`config.mk`:
```
export PLATFORM = asap7
export DESIGN_NAME = versat_databus_arbiter
export DESIGN_NICKNAME = d
export VERILOG_FILES = /design/src/rtl/versat_databus_arbiter.sv
export SDC_FILE = /design/constraint.sdc
export NUM_CORES = 1
export LEC_CHECK = 0
export ABC_AREA = 1
export BUFFER_PORTS_ARGS = -buffer_cell BUFx2_ASAP7_75t_R
export CAP_MARGIN = 20
export CORE_AREA = 1 1 16.6 16.8
export CORNER = TC
export DETAILED_ROUTE_END_ITERATION = 7
export DIE_AREA = 0 0 17.6 17.8
export PLACE_DENSITY = 0.63
export SYNTH_ARGS = -nofsm -noshare
export SYNTH_HDL_FRONTEND = slang
export SYNTH_SLANG_ARGS = --single-unit
export TNS_END_PERCENT = 10
```
`constraint.sdc`:
```
# times in ps, capacitances in fF
create_clock -name clk -period 320 [get_ports clk]
set_clock_uncertainty 20 [all_clocks]
set_input_delay 16 -clock clk [delete_from_list [all_inputs] [get_ports clk]]
set_output_delay 16 -clock clk [all_outputs]
set_load 2 [all_outputs]
```
`src/rtl/versat_databus_arbiter.sv`:
```
// rtl/versat_databus_arbiter.sv - round-robin databus arbiter, grant locked until the last beat
// Define VERSAT_DATABUS_ARB_BACK_TO_BACK_EN to re-arbitrate on the release beat (no IDLE bubble).
module versat_databus_arbiter #(
   parameter int NUM_REQ    = 4,
   parameter int AXI_ADDR_W = 32,
   parameter int AXI_DATA_W = 32,
   parameter int LEN_W      = 16
) (
   input  logic                             clk,
   input  logic                             rst_n,
   input  logic [NUM_REQ-1:0]               req_valid_i,
   output logic [NUM_REQ-1:0]               req_ready_o,
   input  logic [NUM_REQ*AXI_ADDR_W-1:0]    req_addr_i,
   input  logic [NUM_REQ*AXI_DATA_W-1:0]    req_wdata_i,
   input  logic [NUM_REQ*AXI_DATA_W/8-1:0]  req_wstrb_i,
   input  logic [NUM_REQ*LEN_W-1:0]         req_len_i,
   input  logic [NUM_REQ-1:0]               req_write_i,
   output logic [AXI_DATA_W-1:0]            req_rdata_o,
   output logic [NUM_REQ-1:0]               req_last_o,
   output logic                             m_valid_o,
   input  logic                             m_ready_i,
   output logic [AXI_ADDR_W-1:0]            m_addr_o,
   output logic [AXI_DATA_W-1:0]            m_wdata_o,
   output logic [AXI_DATA_W/8-1:0]          m_wstrb_o,
   output logic [LEN_W-1:0]                 m_len_o,
   output logic                             m_write_o,
   input  logic [AXI_DATA_W-1:0]            m_rdata_i,
   input  logic                             m_last_i,
   output logic [$clog2(NUM_REQ)-1:0]       grant_o,
   output logic                             busy_o
);

   localparam int GW     = $clog2(NUM_REQ);
   localparam int STRB_W = AXI_DATA_W / 8;
   localparam logic [GW-1:0] LAST_IDX = GW'(NUM_REQ - 1);
   localparam logic [GW:0]   NUM_REQ_W = (GW + 1)'(NUM_REQ);

   typedef enum logic {
      IDLE = 1'b0,
      BUSY = 1'b1
   } state_t;

   state_t state, state_nxt;
   logic [GW-1:0] grant, grant_nxt;
   logic [GW-1:0] rr_ptr, rr_ptr_nxt;
   logic [GW-1:0] grant_inc;
   logic [GW-1:0] search_base;
   logic [GW-1:0] winner;
   logic [GW-1:0] win_off;
   logic          found;
   logic          release_beat;
   logic [2*NUM_REQ-1:0] valid_dbl;
   logic [2*NUM_REQ-1:0] valid_rot_full;
   logic [NUM_REQ-1:0]   valid_rot;
   logic [GW:0]          win_sum;
   logic [GW:0]          win_diff;

   logic [AXI_ADDR_W-1:0] addr_s  [NUM_REQ];
   logic [AXI_DATA_W-1:0] wdata_s [NUM_REQ];
   logic [STRB_W-1:0]     wstrb_s [NUM_REQ];
   logic [LEN_W-1:0]      len_s   [NUM_REQ];

   for (genvar k = 0; k < NUM_REQ; k++) begin : g_slice
      assign addr_s[k]  = req_addr_i[k*AXI_ADDR_W +: AXI_ADDR_W];
      assign wdata_s[k] = req_wdata_i[k*AXI_DATA_W +: AXI_DATA_W];
      assign wstrb_s[k] = req_wstrb_i[k*STRB_W +: STRB_W];
      assign len_s[k]   = req_len_i[k*LEN_W +: LEN_W];
   end

   assign grant_inc = (grant == LAST_IDX) ? '0 : grant + GW'(1);

   // While BUSY the search only matters on a release beat, where it starts past the owner.
   assign search_base = (state == BUSY) ? grant_inc : rr_ptr;

   // Rotate valids so bit 0 is the search base; the lowest set bit is the winner offset.
   assign valid_dbl      = {req_valid_i, req_valid_i};
   assign valid_rot_full = valid_dbl >> search_base;
   assign valid_rot      = valid_rot_full[NUM_REQ-1:0];

   always_comb begin
      found   = 1'b0;
      win_off = '0;
      for (int i = NUM_REQ - 1; i >= 0; i--) begin
         if (valid_rot[i]) begin
            found   = 1'b1;
            win_off = GW'(i);
         end
      end
   end

   assign win_sum  = {1'b0, search_base} + {1'b0, win_off};
   assign win_diff = win_sum - NUM_REQ_W;
   assign winner   = (win_sum >= NUM_REQ_W) ? win_diff[GW-1:0] : win_sum[GW-1:0];

   always_comb begin
      m_valid_o   = 1'b0;
      m_addr_o    = '0;
      m_wdata_o   = '0;
      m_wstrb_o   = '0;
      m_len_o     = '0;
      m_write_o   = 1'b0;
      req_ready_o = '0;
      req_last_o  = '0;
      if (state == BUSY) begin
         m_valid_o          = req_valid_i[grant];
         m_addr_o           = addr_s[grant];
         m_wdata_o          = wdata_s[grant];
         m_wstrb_o          = wstrb_s[grant];
         m_len_o            = len_s[grant];
         m_write_o          = req_write_i[grant];
         req_ready_o[grant] = m_ready_i;
         req_last_o[grant]  = m_last_i;
      end
   end

   assign req_rdata_o  = m_rdata_i;
   assign release_beat = (state == BUSY) && m_valid_o && m_ready_i && m_last_i;

   always_comb begin
      state_nxt  = state;
      grant_nxt  = grant;
      rr_ptr_nxt = rr_ptr;
      case (state)
         IDLE: begin
            if (found) begin
               grant_nxt = winner;
               state_nxt = BUSY;
            end
         end
         BUSY: begin
            if (release_beat) begin
               rr_ptr_nxt = grant_inc;
`ifdef VERSAT_DATABUS_ARB_BACK_TO_BACK_EN
               if (found) begin
                  grant_nxt = winner;
                  state_nxt = BUSY;
               end else begin
                  state_nxt = IDLE;
               end
`else
               state_nxt = IDLE;
`endif
            end
         end
         default: state_nxt = IDLE;
      endcase
   end

   always_ff @(posedge clk) begin
      if (!rst_n) begin
         state  <= IDLE;
         grant  <= '0;
         rr_ptr <= '0;
      end else begin
         state  <= state_nxt;
         grant  <= grant_nxt;
         rr_ptr <= rr_ptr_nxt;
      end
   end

   assign grant_o = grant;
   assign busy_o  = (state == BUSY);

endmodule

```
# Word-level counts from Yosys, hierarchy flattened
# Cells that the tools add are included.
totals:
  regBits: 5
  output_inout_bits: 129
  wordCells: 62
classes:
  add_sub_neg: 3
  magnitude_cmp: 4
  eq_ne: 1
  shifts: 1
  n_mux: 40
  bitwise: 4
  n_reduce_logical: 6
op_table:
  columns: ["op", "n"]
  rows:
  - ["32-bit two-way mux", 6]
  - ["32-bit binary-select mux with 2-bit select", 2]
  - ["16-bit two-way mux", 3]
  - ["16-bit binary-select mux with 2-bit select", 1]
  - ["4-bit two-way mux", 5]
  - ["2-bit two-way mux", 7]
  - ["1-bit two-way mux", 11]
  - ["4-bit bitwise AND", 2]
  - ["4-bit binary-select mux with 2-bit select", 1]
  - ["8-bit by 2-bit >> shifter with 4-bit output", 1]
  - ["3-bit >= comparator (second input constant)", 2]
  - ["1-bit binary-select mux with 2-bit select", 2]
  - ["1-bit logical AND", 4]
  - ["2-bit AND reduction", 2]
  - ["2-bit by 2-bit adder with 3-bit output", 1]
  - ["2-bit by 3-bit < comparator with 1-bit output (second input constant)", 1]
  - ["2-bit inverter with 3-bit output", 1]
  - ["2-bit by 1-bit adder with 2-bit output (second input constant)", 1]
  - ["1-bit demux with 2-bit select", 1]
  - ["2-bit == test (second input constant)", 1]
  - ["2-bit by 1-bit >= comparator with 1-bit output (second input constant)", 1]
  - ["1-bit one-hot mux with 2 select lines", 1]
  - ["2-bit by 1-bit subtractor with 2-bit output (second input constant)", 1]
  - ["1-bit inverter", 1]

# Longest topological paths before layout
# Gate-level depths: netlist of the first run.
logic_depth:
  depth_word: 11
  ltp_mapped: 13
  depth_no_buf: 12

# Worst setup path before layout of the first run
# No wires, ideal clock.
synth_path:
  kind: "flip-flop to flip-flop"
  from: "register state (netlist: busy_o)"
  to: "register state (netlist: busy_o)"
  t_arrival_ps: 288.3
  t_required_ps: 285.8
  slack_ps: -2.5
  stages_incl_launch_ff: 14
  path_buffers: 2
  path_cell_list: "DFFHQNx1 > BUFx6f > INVx5 > BUFx12f > NOR2x2 > AOI21x1 > OAI21x1 > NAND2x2 > NOR2x2 > INVx1 > OAI21x1 > INVx2 > AO21x1 > AND2x4"
synth_via:
  elab_chain_len: 8
  word_cells_on_any_way: 14
synth_rtl:
  columns: ["element", "line_no", "rtl"]
  rows:
  - ["from (decl)", "43", "state_t state, state_nxt;"]
  - ["from (signal assigned)", "155", "state <= state_nxt;"]
  - ["2-bit two-way mux", "73", "assign search_base = (state == BUSY) ? grant_inc : rr_ptr;"]
  - ["8-bit by 2-bit >> shifter with 4-bit output", "77", "assign valid_rot_full = valid_dbl >> search_base;"]
  - ["1-bit two-way mux (4 in a row)", "84", "if (valid_rot[i]) begin"]
  - ["1-bit two-way mux", "125", "if (found) begin"]
  - ["1-bit one-hot mux with 2 select lines *", "123", "case (state)"]
# Mark *: on every way between the ends. The rest lies on a longest branch, timed or not.
# A chain may end at the register's enable or synchronous reset.

# Worst setup path after layout of the first run
layout_path:
  from: "register grant[0] (netlist: grant_o[0])"
  to: "register state (netlist: busy_o)"
layout_via:
  elab_chain_len: 10
  word_cells_on_any_way: 18
layout_rtl:
  columns: ["element", "line_no", "rtl"]
  rows:
  - ["from (decl)", "44", "logic [GW-1:0] grant, grant_nxt;"]
  - ["from (signal assigned)", "156", "grant <= grant_nxt;"]
  - ["2-bit by 1-bit adder with 2-bit output / 2-bit == test (equally long branches)", "70", "assign grant_inc = (grant == LAST_IDX) ? '0 : grant + GW'(1);"]
  - ["2-bit two-way mux", "70", null]
  - ["2-bit two-way mux", "73", null]
  - ["8-bit by 2-bit >> shifter with 4-bit output", "77", null]
  - ["1-bit two-way mux (4 in a row)", "84", null]
  - ["1-bit two-way mux", "125", null]
  - ["1-bit one-hot mux with 2 select lines *", "123", null]
# Mark *: on every way between the ends. The rest lies on a longest branch, timed or not. The select of a mux whose other input is x is not followed.

==> reports/qor.csv, run 1 <==
stage;metric;value;unit
timing;PnR worst setup slack;-11.5;ps
critical_path;R2R cell count;12;
clock_network;clock tree buffer depth;2;
drt;routed wire length;2.67;mm
outcome;status;complete, but fails checks;
drt;total via count in the routed design;6851;
clock_network;# H-tree levels;1;
timing;Hold WS;9.42;ps
critical_path;reg2reg start;grant_o[0];
yosys;Mapped Area;48.6;µm²
yosys;Syn Nets;812;
die;die area;313;µm²
power;Peak VDD IR;4290;µV
timing;max_slew headroom;0.530;
final_layout;ratio of cells with drive above 1 in the final layout;0.754;
timing;crit share post-route;1.04;
die;core region area;244;µm²
timing;Final Hold Vio Count;0;
drt;Routed WL per cell;2.79;µm
critical_path;flop2flop setup slack;-11;ps
critical_path;R2R Path End;busy_o;
global_route;Overflow after GRT;0;
power;PD cells;15300;mW/mm²
final_layout;Nets;1224;
die;Chip Height;17.8;µm
yosys;sequential fraction of the synthesis area;0.0300;
global_route;largest net degree at the start of global routing;71;
final_layout;Non-Filler Instances;959;
final_layout;Area Growth Syn to Fin;80.6;%
clock_network;CTS buffer count;3;
yosys;ranking of synthesized cells by area;AO22x1 (46%), OA21x2 (18%), BUFx2 (12%);
power;Static Leak;0.0850;µW
die;I/O pin count;509;
clock_network;Clk Latency, worst-skew pair;45;ps
yosys;Avg Synthesized Cell Area;0.113;µm²
yosys;top_reg_cell synth;DFFHQNx1;
drt;DRT iter0 DRCs;70;
placed_design;placed cell count;929;
placed_design;placer congestion estimate;0.605;
drt;post-route ant nets;0;
global_route;GRT Util Overall;0.0929;
hold_path;worst min path class;primary input to flop;
yosys;Post-synth top cells;AO22x1 (172), OA21x2 (86), BUFx2 (79), AOI21x1 (21), OAI21x1 (10);
timing;maximum clock frequency;3020;MHz
yosys;most common cell in the netlist;AO22x1;
die;initial cell density of the core;0.200;
critical_path;crit path from;grant_o[0];
critical_path;CP Max Fanout;5;
placed_design;port bufs;444;
yosys;Ys Warns;1;
clock_network;CTS root buffer;BUFx4;
yosys;Syn Inst Count;432;
power;PnR Total Power;1340;µW
critical_path;Setup crit start kind;flop;
yosys;Distinct cells, synth;27;
clock_network;Clock Pin Slew Worst Setup and Hold Paths;11;ps
global_route;first-pass GRT wire length;3.67;mm
drt;Post-route DRC;0;
final_layout;# fillers;1172;
drt;DR vias/cell;7.14;
run;MaxCap Viol Count;0;
clock_network;CTS tree;built;
clock_network;Sink Count;5;
die;Core Rows;58;
timing;RSZ-0062 raised after global routing;true;
final_layout;ant diodes;0;
critical_path;Setup Crit Path Kind;flop to flop;
timing;fin. max-slew vios;0;
outcome;failing checks;setup timing;
yosys;flops & latches, synth;5;
die;die width;17.6;µm
drt;first-pass detailed-route iteration total;4;
yosys;largest area contributor in the netlist;AO22x1;
yosys;asr flop ratio synth;0;
critical_path;critical path capture point type;flop;
global_route;vias in the first global route;6450;
critical_path;Data required, critical path;335;ps
placed_design;DP HPWL;2.05;mm
critical_path;crit path to;busy_o;
critical_path;Arrival @ worst endpoint;346;ps
timing;Final Critical Period;331;ps
timing;Finish-stage setup viols;46;
timing;Worst-Margin Slew;151;ps
yosys;top cell type's share of synthesized area;0.464;
logic make-up (layout without fill, tap and decap cells):
group           count (synthesis)  count (layout)  share of synthesized area
compound gates                294             294                      0.729
buf+inv                        95             506                      0.148
simple gates                   33              33                     0.0756
xor+xnor                        5               5                     0.0171
flops                           5               5                     0.0300
metrics by stage:
| step | util | setup WS, ps | cell area [µm²] | setup TNS [ps] |
|---|---|---|---|---|
| 5_1_grt | 0.361 | -25.1 | 87.8 | -959 |
| 3_3_place_gp | 0.329 | -11.7 | 80.2 | -32.3 |
| 3_5_place_dp | 0.329 | -13.0 | 80.2 | -35.3 |
| 6_report | 0.361 | -11.5 | 87.8 | -205 |
| 4_1_cts | 0.345 | -8.48 | 84.0 | -293 |
| 2_1_floorplan | - | 0.138 | 48.6 | 0 |
critical path, stage by stage, from the launching register on:
cell	delay, ps
DFFHQNx1	56
BUFx6f	27
BUFx6f	20
XNOR2x1	20
AOI21x1	34
OAI21x1	25
NAND2x2	23
NOR2x2	17
INVx2	10
OAI21x1	17
INVx2	12
AO21x1	18
AND2x4	19
routing by layer:
metal,vias to the layer above,GRT usage,wire [µm]
M7,-,0,0
M6,10,0.00586,14
M5,22,0.0585,303
M4,332,0.0454,475
M3,716,0.154,1030
M2,3274,0.203,844
M1,2497,-,-
timing repair:
action / 4_1_cts / 5_1_grt
endpoints found under the hold margin: 5 / 0
setup buffers: 10 / 3
pin swaps: 7 / 46
hold buffers: 2 / 0
resized for setup: 37 / 103
endpoints found under the setup margin: 88 / 88
cloned: 8 / 3
state kept, by name, summed over array words and instances, names as in the netlist:
signal and count:
grant_o 2, rr_ptr 2, busy_o 1
worst min path at each step:
stage / start / endpoint / slack (ps) / cells past startpoint
finish: rst_n / busy_o / 9 / 4
floorplan: rst_n / busy_o / 2 / 1
CTS: rst_n / grant_o[1] / 9 / 5
global placement: m_rdata_i[10] / req_rdata_o[10] / 12 / 0
global route: rst_n / rr_ptr[0] / 11 / 3
detailed placement: m_rdata_i[10] / req_rdata_o[10] / 12 / 0
cell usage in the layout, fill, tap and decap left out, drive strengths merged:
master / count
AND2: 3
AO22: 172
AO21: 3
NOR2: 6
OR2: 1
NAND3: 1
OA211: 2
INV: 12
DFFHQN: 5
BUF: 494
XOR2: 3
NAND2: 13
NOR3: 1
OA21: 86
AND3: 8
XNOR2: 2
OAI21: 10
AOI21: 21
layout make-up:
class	instances	area, µm²	area share
Inverter	12	0.700	0.00797
Tap cell	116	3.38	0.0385
Clock buffer	4	0.379	0.00432
Timing Repair Buffer	490	41.3	0.470
Multi-Input combinational cell	332	40.6	0.462
Sequential cell	5	1.46	0.0166
power by group:
| group | internal [µW] | leakage, µW | switching, µW |
|---|---|---|---|
| Combinational | 705 | 0.0835 | 578 |
| Sequential | 27.8 | 0.00112 | 3.86 |
| Clock | 19.7 | 0.000426 | 7.56 |
| Total | 753 | 0.0850 | 590 |
Power figures use the tool's default switching activity.
==> run 2: changes to the inputs <==
Settings changed: PLACE_DENSITY 0.63 to 0.54.
==> reports/qor.csv, run 2 (synthesized netlist as in run 1, its figures left out) <==
stage;metric;value;unit;change
drt;first-pass detailed-route iteration total;4;;unchanged
hold_path;Hold EP;rr_ptr[1];;
critical_path;Bufs and invs on worst path;3;;-1
global_route;vias in the first global route;6234;;-3.3%
critical_path;Setup crit start kind;flop;;
final_layout;Non-Filler Instances;944;;-1.6%
critical_path;CP delay by family, top;buffers and inverters;;
placed_design;port bufs;444;;unchanged
die;I/O pin count;509;;unchanged
die;initial cell density of the core;0.200;;unchanged
final_layout;ant diodes;0;;unchanged
power;switching fraction of total power;0.463;;+0.0242
final_layout;Nets;1209;;-1.2%
timing;maximum clock frequency;3030;MHz;+0.47%
timing;crit share post-route;1.03;;-0.00483
timing;Hold WS;9.85;ps;+0.426 ps
placed_design;DP HPWL;2.02;mm;-1.6%
clock_network;clock tree buffer depth;2;;unchanged
timing;fin. max-slew vios;0;;unchanged
critical_path;R2R cell count;11;;-1
power;internal power;632;µW;-16%
critical_path;crit-path cells;BUFx6f -> NOR2x1 -> BUFx10 -> AO22x2 -> OA21x2 -> BUFx2;;
placed_design;pre-CTS setup slack;-11.8;ps;+1.12 ps
die;core region area;244;µm²;unchanged
critical_path;R2R Path End;busy_o;;
timing;Finish-stage setup viols;48;;+4.3%
global_route;first-pass GRT wire length;3.46;mm;-5.8%
critical_path;flop2flop setup slack;-5;ps;+7 ps
critical_path;Arrival @ worst endpoint;294;ps;-52 ps
power;Static Leak;0.0743;µW;-13%
outcome;failing checks;setup timing;;
clock_network;Clk Latency, worst-skew pair;44;ps;about the same
final_layout;most frequent cells in the layout;BUFx2 (446), AO22x1 (136), OA21x2 (86);;
final_layout;# fillers;1275;;+8.8%
drt;Routed WL per cell;2.66;µm;-4.4%
die;Core Rows;58;;unchanged
power;PnR Total Power;1180;µW;-12%
drt;DR vias/cell;6.94;;-2.8%
critical_path;CP Max Fanout;45;;+40
run;MaxCap Viol Count;0;;unchanged
final_layout;ratio of cells with drive above 1 in the final layout;0.757;;+0.00280
final_layout;most common cell after layout, fill and taps aside;BUFx2;;
timing;max_slew headroom;0.493;;-0.0364
timing;Worst-Margin Slew;162;ps;+11.6 ps
placed_design;placer congestion estimate;0.603;;-0.43%
timing;Final Hold Vio Count;0;;unchanged
final_layout;Core Util, Final;0.341;;-0.0193
power;switching pwr;546;µW;-7.4%
clock_network;CTS tree;built;;
timing;PnR worst setup slack;-9.94;ps;+1.55 ps
final_layout;area of the multi-input gates;40.9;µm²;+0.61%
critical_path;reg2reg start;busy_o;;
clock_network;CTS buffer count;3;;unchanged
critical_path;Data required, critical path;284;ps;-51 ps
die;die area;313;µm²;unchanged
critical_path;Critical-path top delay cell;DFFHQNx1;;
power;clock power share;0.023;;+0.003
die;Chip Height;17.8;µm;unchanged
critical_path;CP peak stage delay;57;ps;about the same
critical_path;critical path capture point type;output pin;;
die;die width;17.6;µm;unchanged
drt;total via count in the routed design;6556;;-4.3%
hold_path;Hold Path Cell Cnt;3;;-1
global_route;largest net degree at the start of global routing;55;;-23%
clock_network;Sink Count;5;;unchanged
clock_network;Clock Pin Slew Worst Setup and Hold Paths;11;ps;about the same
drt;post-route ant nets;0;;unchanged
drt;Post-route DRC;0;;unchanged
timing;RSZ-0062 raised after global routing;true;;
global_route;Overflow after GRT;0;;unchanged
final_layout;FF+latch area;1.46;µm²;unchanged
hold_path;hold wc startpoint;m_ready_i;;
power;PD cells;14200;mW/mm²;-7.3%
global_route;GRT Util Overall;0.0860;;-0.00693
outcome;status;complete, but fails checks;;
drt;DRT iter0 DRCs;110;;+57%
power;Reg power frac;0.028;;+0.004
placed_design;placed cell count;931;;+0.22%
final_layout;Area Growth Syn to Fin;71.0;%;
power;Peak VDD IR;4030;µV;-6.1%
power;combinational share of power;0.949;;-0.007
critical_path;Setup Crit Path Kind;flop to output pin;;
drt;routed wire length;2.52;mm;-5.9%
timing;Final Critical Period;330;ps;-1.55 ps
clock_network;# H-tree levels;1;;unchanged
clock_network;CTS root buffer;BUFx4;;
hold_path;worst min path class;primary input to flop;;
run 2: worst reg2reg max path, stage by stage (launching register included):
cell and delay (ps):
DFFHQNx1 66, BUFx6f 31, AND2x4 20, AOI21x1 33, OAI21x1 27, NAND2x2 21
NOR2x2 18, INVx2 10, OAI21x1 18, INVx2 13, AO21x1 18, AND2x4 19
run 2: power groups by stage:
stage	logic, µW	clock network, µW	registers [µW]
floorplan	769	0	31.6
global placement	1040	0	35.2
detailed placement	1030	0	35.4
CTS	1060	27.2	32.4
global route	1170	28.3	33.2
finish	1120	27.1	32.7
run 2: timing repair:
item                                    in CTS  in global routing
gates resized for setup                     13                 47
endpoints found under the hold margin        5                  0
hold buffers                                 2                  0
pin swaps                                    8                 28
cloned                                       0                  3
setup buffers                                3                  1
endpoints found under the setup margin      88                 82
run 2: cell type report:
class,count,area share
Multi-Input combinational cell,333,0.492
Timing Repair Buffer,474,0.437
Tap cell,116,0.0407
Sequential cell,5,0.0175
Inverter,12,0.00842
Clock buffer,4,0.00456
run 2: stage by stage:
stage | area, µm² | TNS, ps
final | 83.1 | -211
after global routing | 83.1 | -913
after CTS | 81.5 | -79.9
after detailed placement | 80.3 | -33.8
after global placement | 80.3 | -28.2
after floorplan | 48.6 | 0
run 2: worst max-delay path by stage:
stage,end,from,cells past startpoint
2_1_floorplan,busy_o,busy_o,13
3_3_place_gp,busy_o,busy_o,11
3_5_place_dp,busy_o,busy_o,11
4_1_cts,busy_o,busy_o,11
5_1_grt,busy_o,busy_o,11
6_report,m_wdata_o[27],grant_o[0],6
run 2: per-layer routing:
layer / vias up / part of all wire / wire length, µm / GRT usage
M1: 2468 / - / - / -
M2: 3118 / 0.31 / 785 / 0.173
M3: 623 / 0.39 / 971 / 0.144
M4: 315 / 0.17 / 422 / 0.0484
M5: 28 / 0.12 / 309 / 0.0593
M6: 4 / 0.0095 / 24 / 0.00930
M7: - / 0 / 0 / 0
==> run 3: changes to the inputs <==
Settings changed: PLACE_DENSITY 0.54 to default, PLACE_DENSITY_LB_ADDON from default to 0.05, REMOVE_ABC_BUFFERS from default to 1.
==> reports/qor.csv, run 3 (synthesized netlist as in run 1, its figures left out) <==
stage;metric;value;unit;change
outcome;status;complete, but fails checks;;
outcome;failing checks;setup timing;;
timing;Final Hold Vio Count;0;;unchanged
critical_path;Crit path depth;7;;+1
die;initial cell density of the core;0.200;;unchanged
timing;Worst-Margin Slew;152;ps;-10.1 ps
timing;Hold WS;9.98;ps;+0.136 ps
final_layout;most common cell after layout, fill and taps aside;BUFx2;;
timing;Setup TNS Final;-459;ps;-248 ps
timing;max_slew headroom;0.525;;+0.0315
final_layout;Non-Filler Instances;964;;+2.1%
global_route;largest net degree at the start of global routing;60;;+9.1%
critical_path;R2R cell count;12;;+1
critical_path;Critical-path top delay cell;DFFHQNx1;;
critical_path;crit-path cells;BUFx3 -> BUFx6f -> AND2x4 -> BUFx16f -> AO22x1 -> OA21x2 -> BUFx2;;
critical_path;critical path capture point type;output pin;;
drt;Post-route DRC;0;;unchanged
critical_path;CP delay by family, top;buffers and inverters;;
placed_design;port bufs;444;;unchanged
clock_network;Clock Pin Slew Worst Setup and Hold Paths;11;ps;about the same
timing;fin. max-slew vios;0;;unchanged
global_route;vias in the first global route;6689;;+7.3%
drt;Routed WL per cell;3.15;µm;+18%
timing;Finish-stage setup viols;75;;+56%
clock_network;Sink Count;5;;unchanged
run;MaxCap Viol Count;0;;unchanged
final_layout;FF+latch area;1.46;µm²;unchanged
critical_path;Setup crit start kind;flop;;
final_layout;area of the multi-input gates;40.7;µm²;-0.32%
final_layout;Nets;1229;;+1.7%
die;Chip Height;17.8;µm;unchanged
placed_design;pre-CTS setup slack;-14.8;ps;-2.96 ps
placed_design;placer congestion estimate;0.604;;+0.20%
final_layout;Area Growth Syn to Fin;81.8;%;
timing;PnR worst setup slack;-15.4;ps;-5.46 ps
timing;Final Critical Period;335;ps;+5.46 ps
die;Core Rows;58;;unchanged
global_route;first-pass GRT wire length;4.09;mm;+18%
timing;RSZ-0062 raised after global routing;true;;
critical_path;Setup Crit Path Kind;flop to output pin;;
clock_network;Clk Latency, worst-skew pair;45;ps;about the same
die;I/O pin count;509;;unchanged
critical_path;CP peak stage delay;56;ps;about the same
power;PD cells;15400;mW/mm²;+8.3%
final_layout;ratio of cells with drive above 1 in the final layout;0.756;;-0.00135
timing;crit share post-route;1.05;;+0.0171
critical_path;Arrival @ worst endpoint;299;ps;+5 ps
drt;routed wire length;3.03;mm;+21%
power;Peak VDD IR;4290;µV;+6.6%
drt;DRT iter0 DRCs;84;;-24%
die;core region area;244;µm²;unchanged
drt;first-pass detailed-route iteration total;4;;unchanged
final_layout;most frequent cells in the layout;BUFx2 (418), AO22x1 (141), OA21x2 (86);;
critical_path;Bufs and invs on worst path;4;;+1
drt;total via count in the routed design;6804;;+3.8%
critical_path;Data required, critical path;284;ps;about the same
critical_path;CP Max Fanout;30;;-33%
clock_network;# H-tree levels;1;;unchanged
global_route;Overflow after GRT;0;;unchanged
clock_network;clock tree buffer depth;2;;unchanged
hold_path;Hold Path Cell Cnt;5;;+2
drt;DR vias/cell;7.06;;+1.6%
global_route;GRT Util Overall;0.107;;+0.0210
clock_network;CTS buffer count;3;;unchanged
die;die area;313;µm²;unchanged
power;Static Leak;0.0861;µW;+16%
drt;post-route ant nets;0;;unchanged
hold_path;worst min path class;primary input to flop;;
final_layout;# fillers;1255;;-1.6%
timing;maximum clock frequency;2980;MHz;-1.6%
die;die width;17.6;µm;unchanged
final_layout;ant diodes;0;;unchanged
clock_network;CTS tree;built;;
clock_network;CTS root buffer;BUFx4;;
placed_design;placed cell count;936;;+0.54%
placed_design;DP HPWL;2.40;mm;+19%
==> run 3: cell count changes in the layout (fill, tap and decap cells not counted), sizes merged <==
cell / before / now
BUF: 478 / 498
==> run 3: path summary, 6_finish.rpt <==
kind	from	end	slack [ps]
worst max-delay path	grant_o[0]	m_wdata_o[8]	-15
worst min-delay path	rst_n	grant_o[0]	10
worst max register to register	grant_o[0]	grant_o[1]	-7
worst min register to register	rr_ptr[1]	rr_ptr[1]	75
==> run 3: where the power goes <==
part / internal, µW / switching, µW / total, µW / leakage, µW
clock network: 19.7 / 7.99 / 27.7 / 0.000426
logic: 718 / 579 / 1300 / 0.0845
registers: 27.9 / 4.84 / 32.7 / 0.00112
total: 765 / 592 / 1360 / 0.0861
==> run 3: stage by stage <==
stage | cell area [µm²] | power (µW) | util
after floorplan | 42.1 | 723 | -
after global placement | 80.8 | 1090 | 0.332
after detailed placement | 80.8 | 1090 | 0.332
after CTS | 84.1 | 1220 | 0.345
after global routing | 88.4 | 1420 | 0.363
final | 88.4 | 1360 | 0.363
==> run 3: final cells by class <==
cell class,count,share of cell area
Tap cell,116,0.0383
Clock buffer,4,0.00429
Sequential cell,5,0.0165
Timing Repair Buffer,494,0.472
Multi-Input combinational cell,333,0.461
Inverter,12,0.00775
==> run 3: per-layer routing <==
layer,vias up,global-route usage,routed length (µm),part of all wire
M3,680,0.170,1110,0.37
M1,2509,-,-,-
M2,3238,0.168,785,0.26
M4,317,0.106,632,0.21
M5,50,0.0883,446,0.15
M7,-,0,1,0.00033
M6,10,0.0196,54,0.018
==> run 3: repair_timing <==
action	in CTS	in global routing
setup buffers	5	7
endpoints found under the setup margin	88	88
hold buffers	2	0
hold endpoints to repair	5	0
resized for setup	59	87
pin swaps	10	40
cloned	3	9
==> run 3: tightest hold or removal path: cells and delay by family <==
| kind | cells | cell delay [ps] |
|---|---|---|
| buffers and inverters | 3 | 47 |
| AO/OA/AOI/OAI | 2 | 24 |
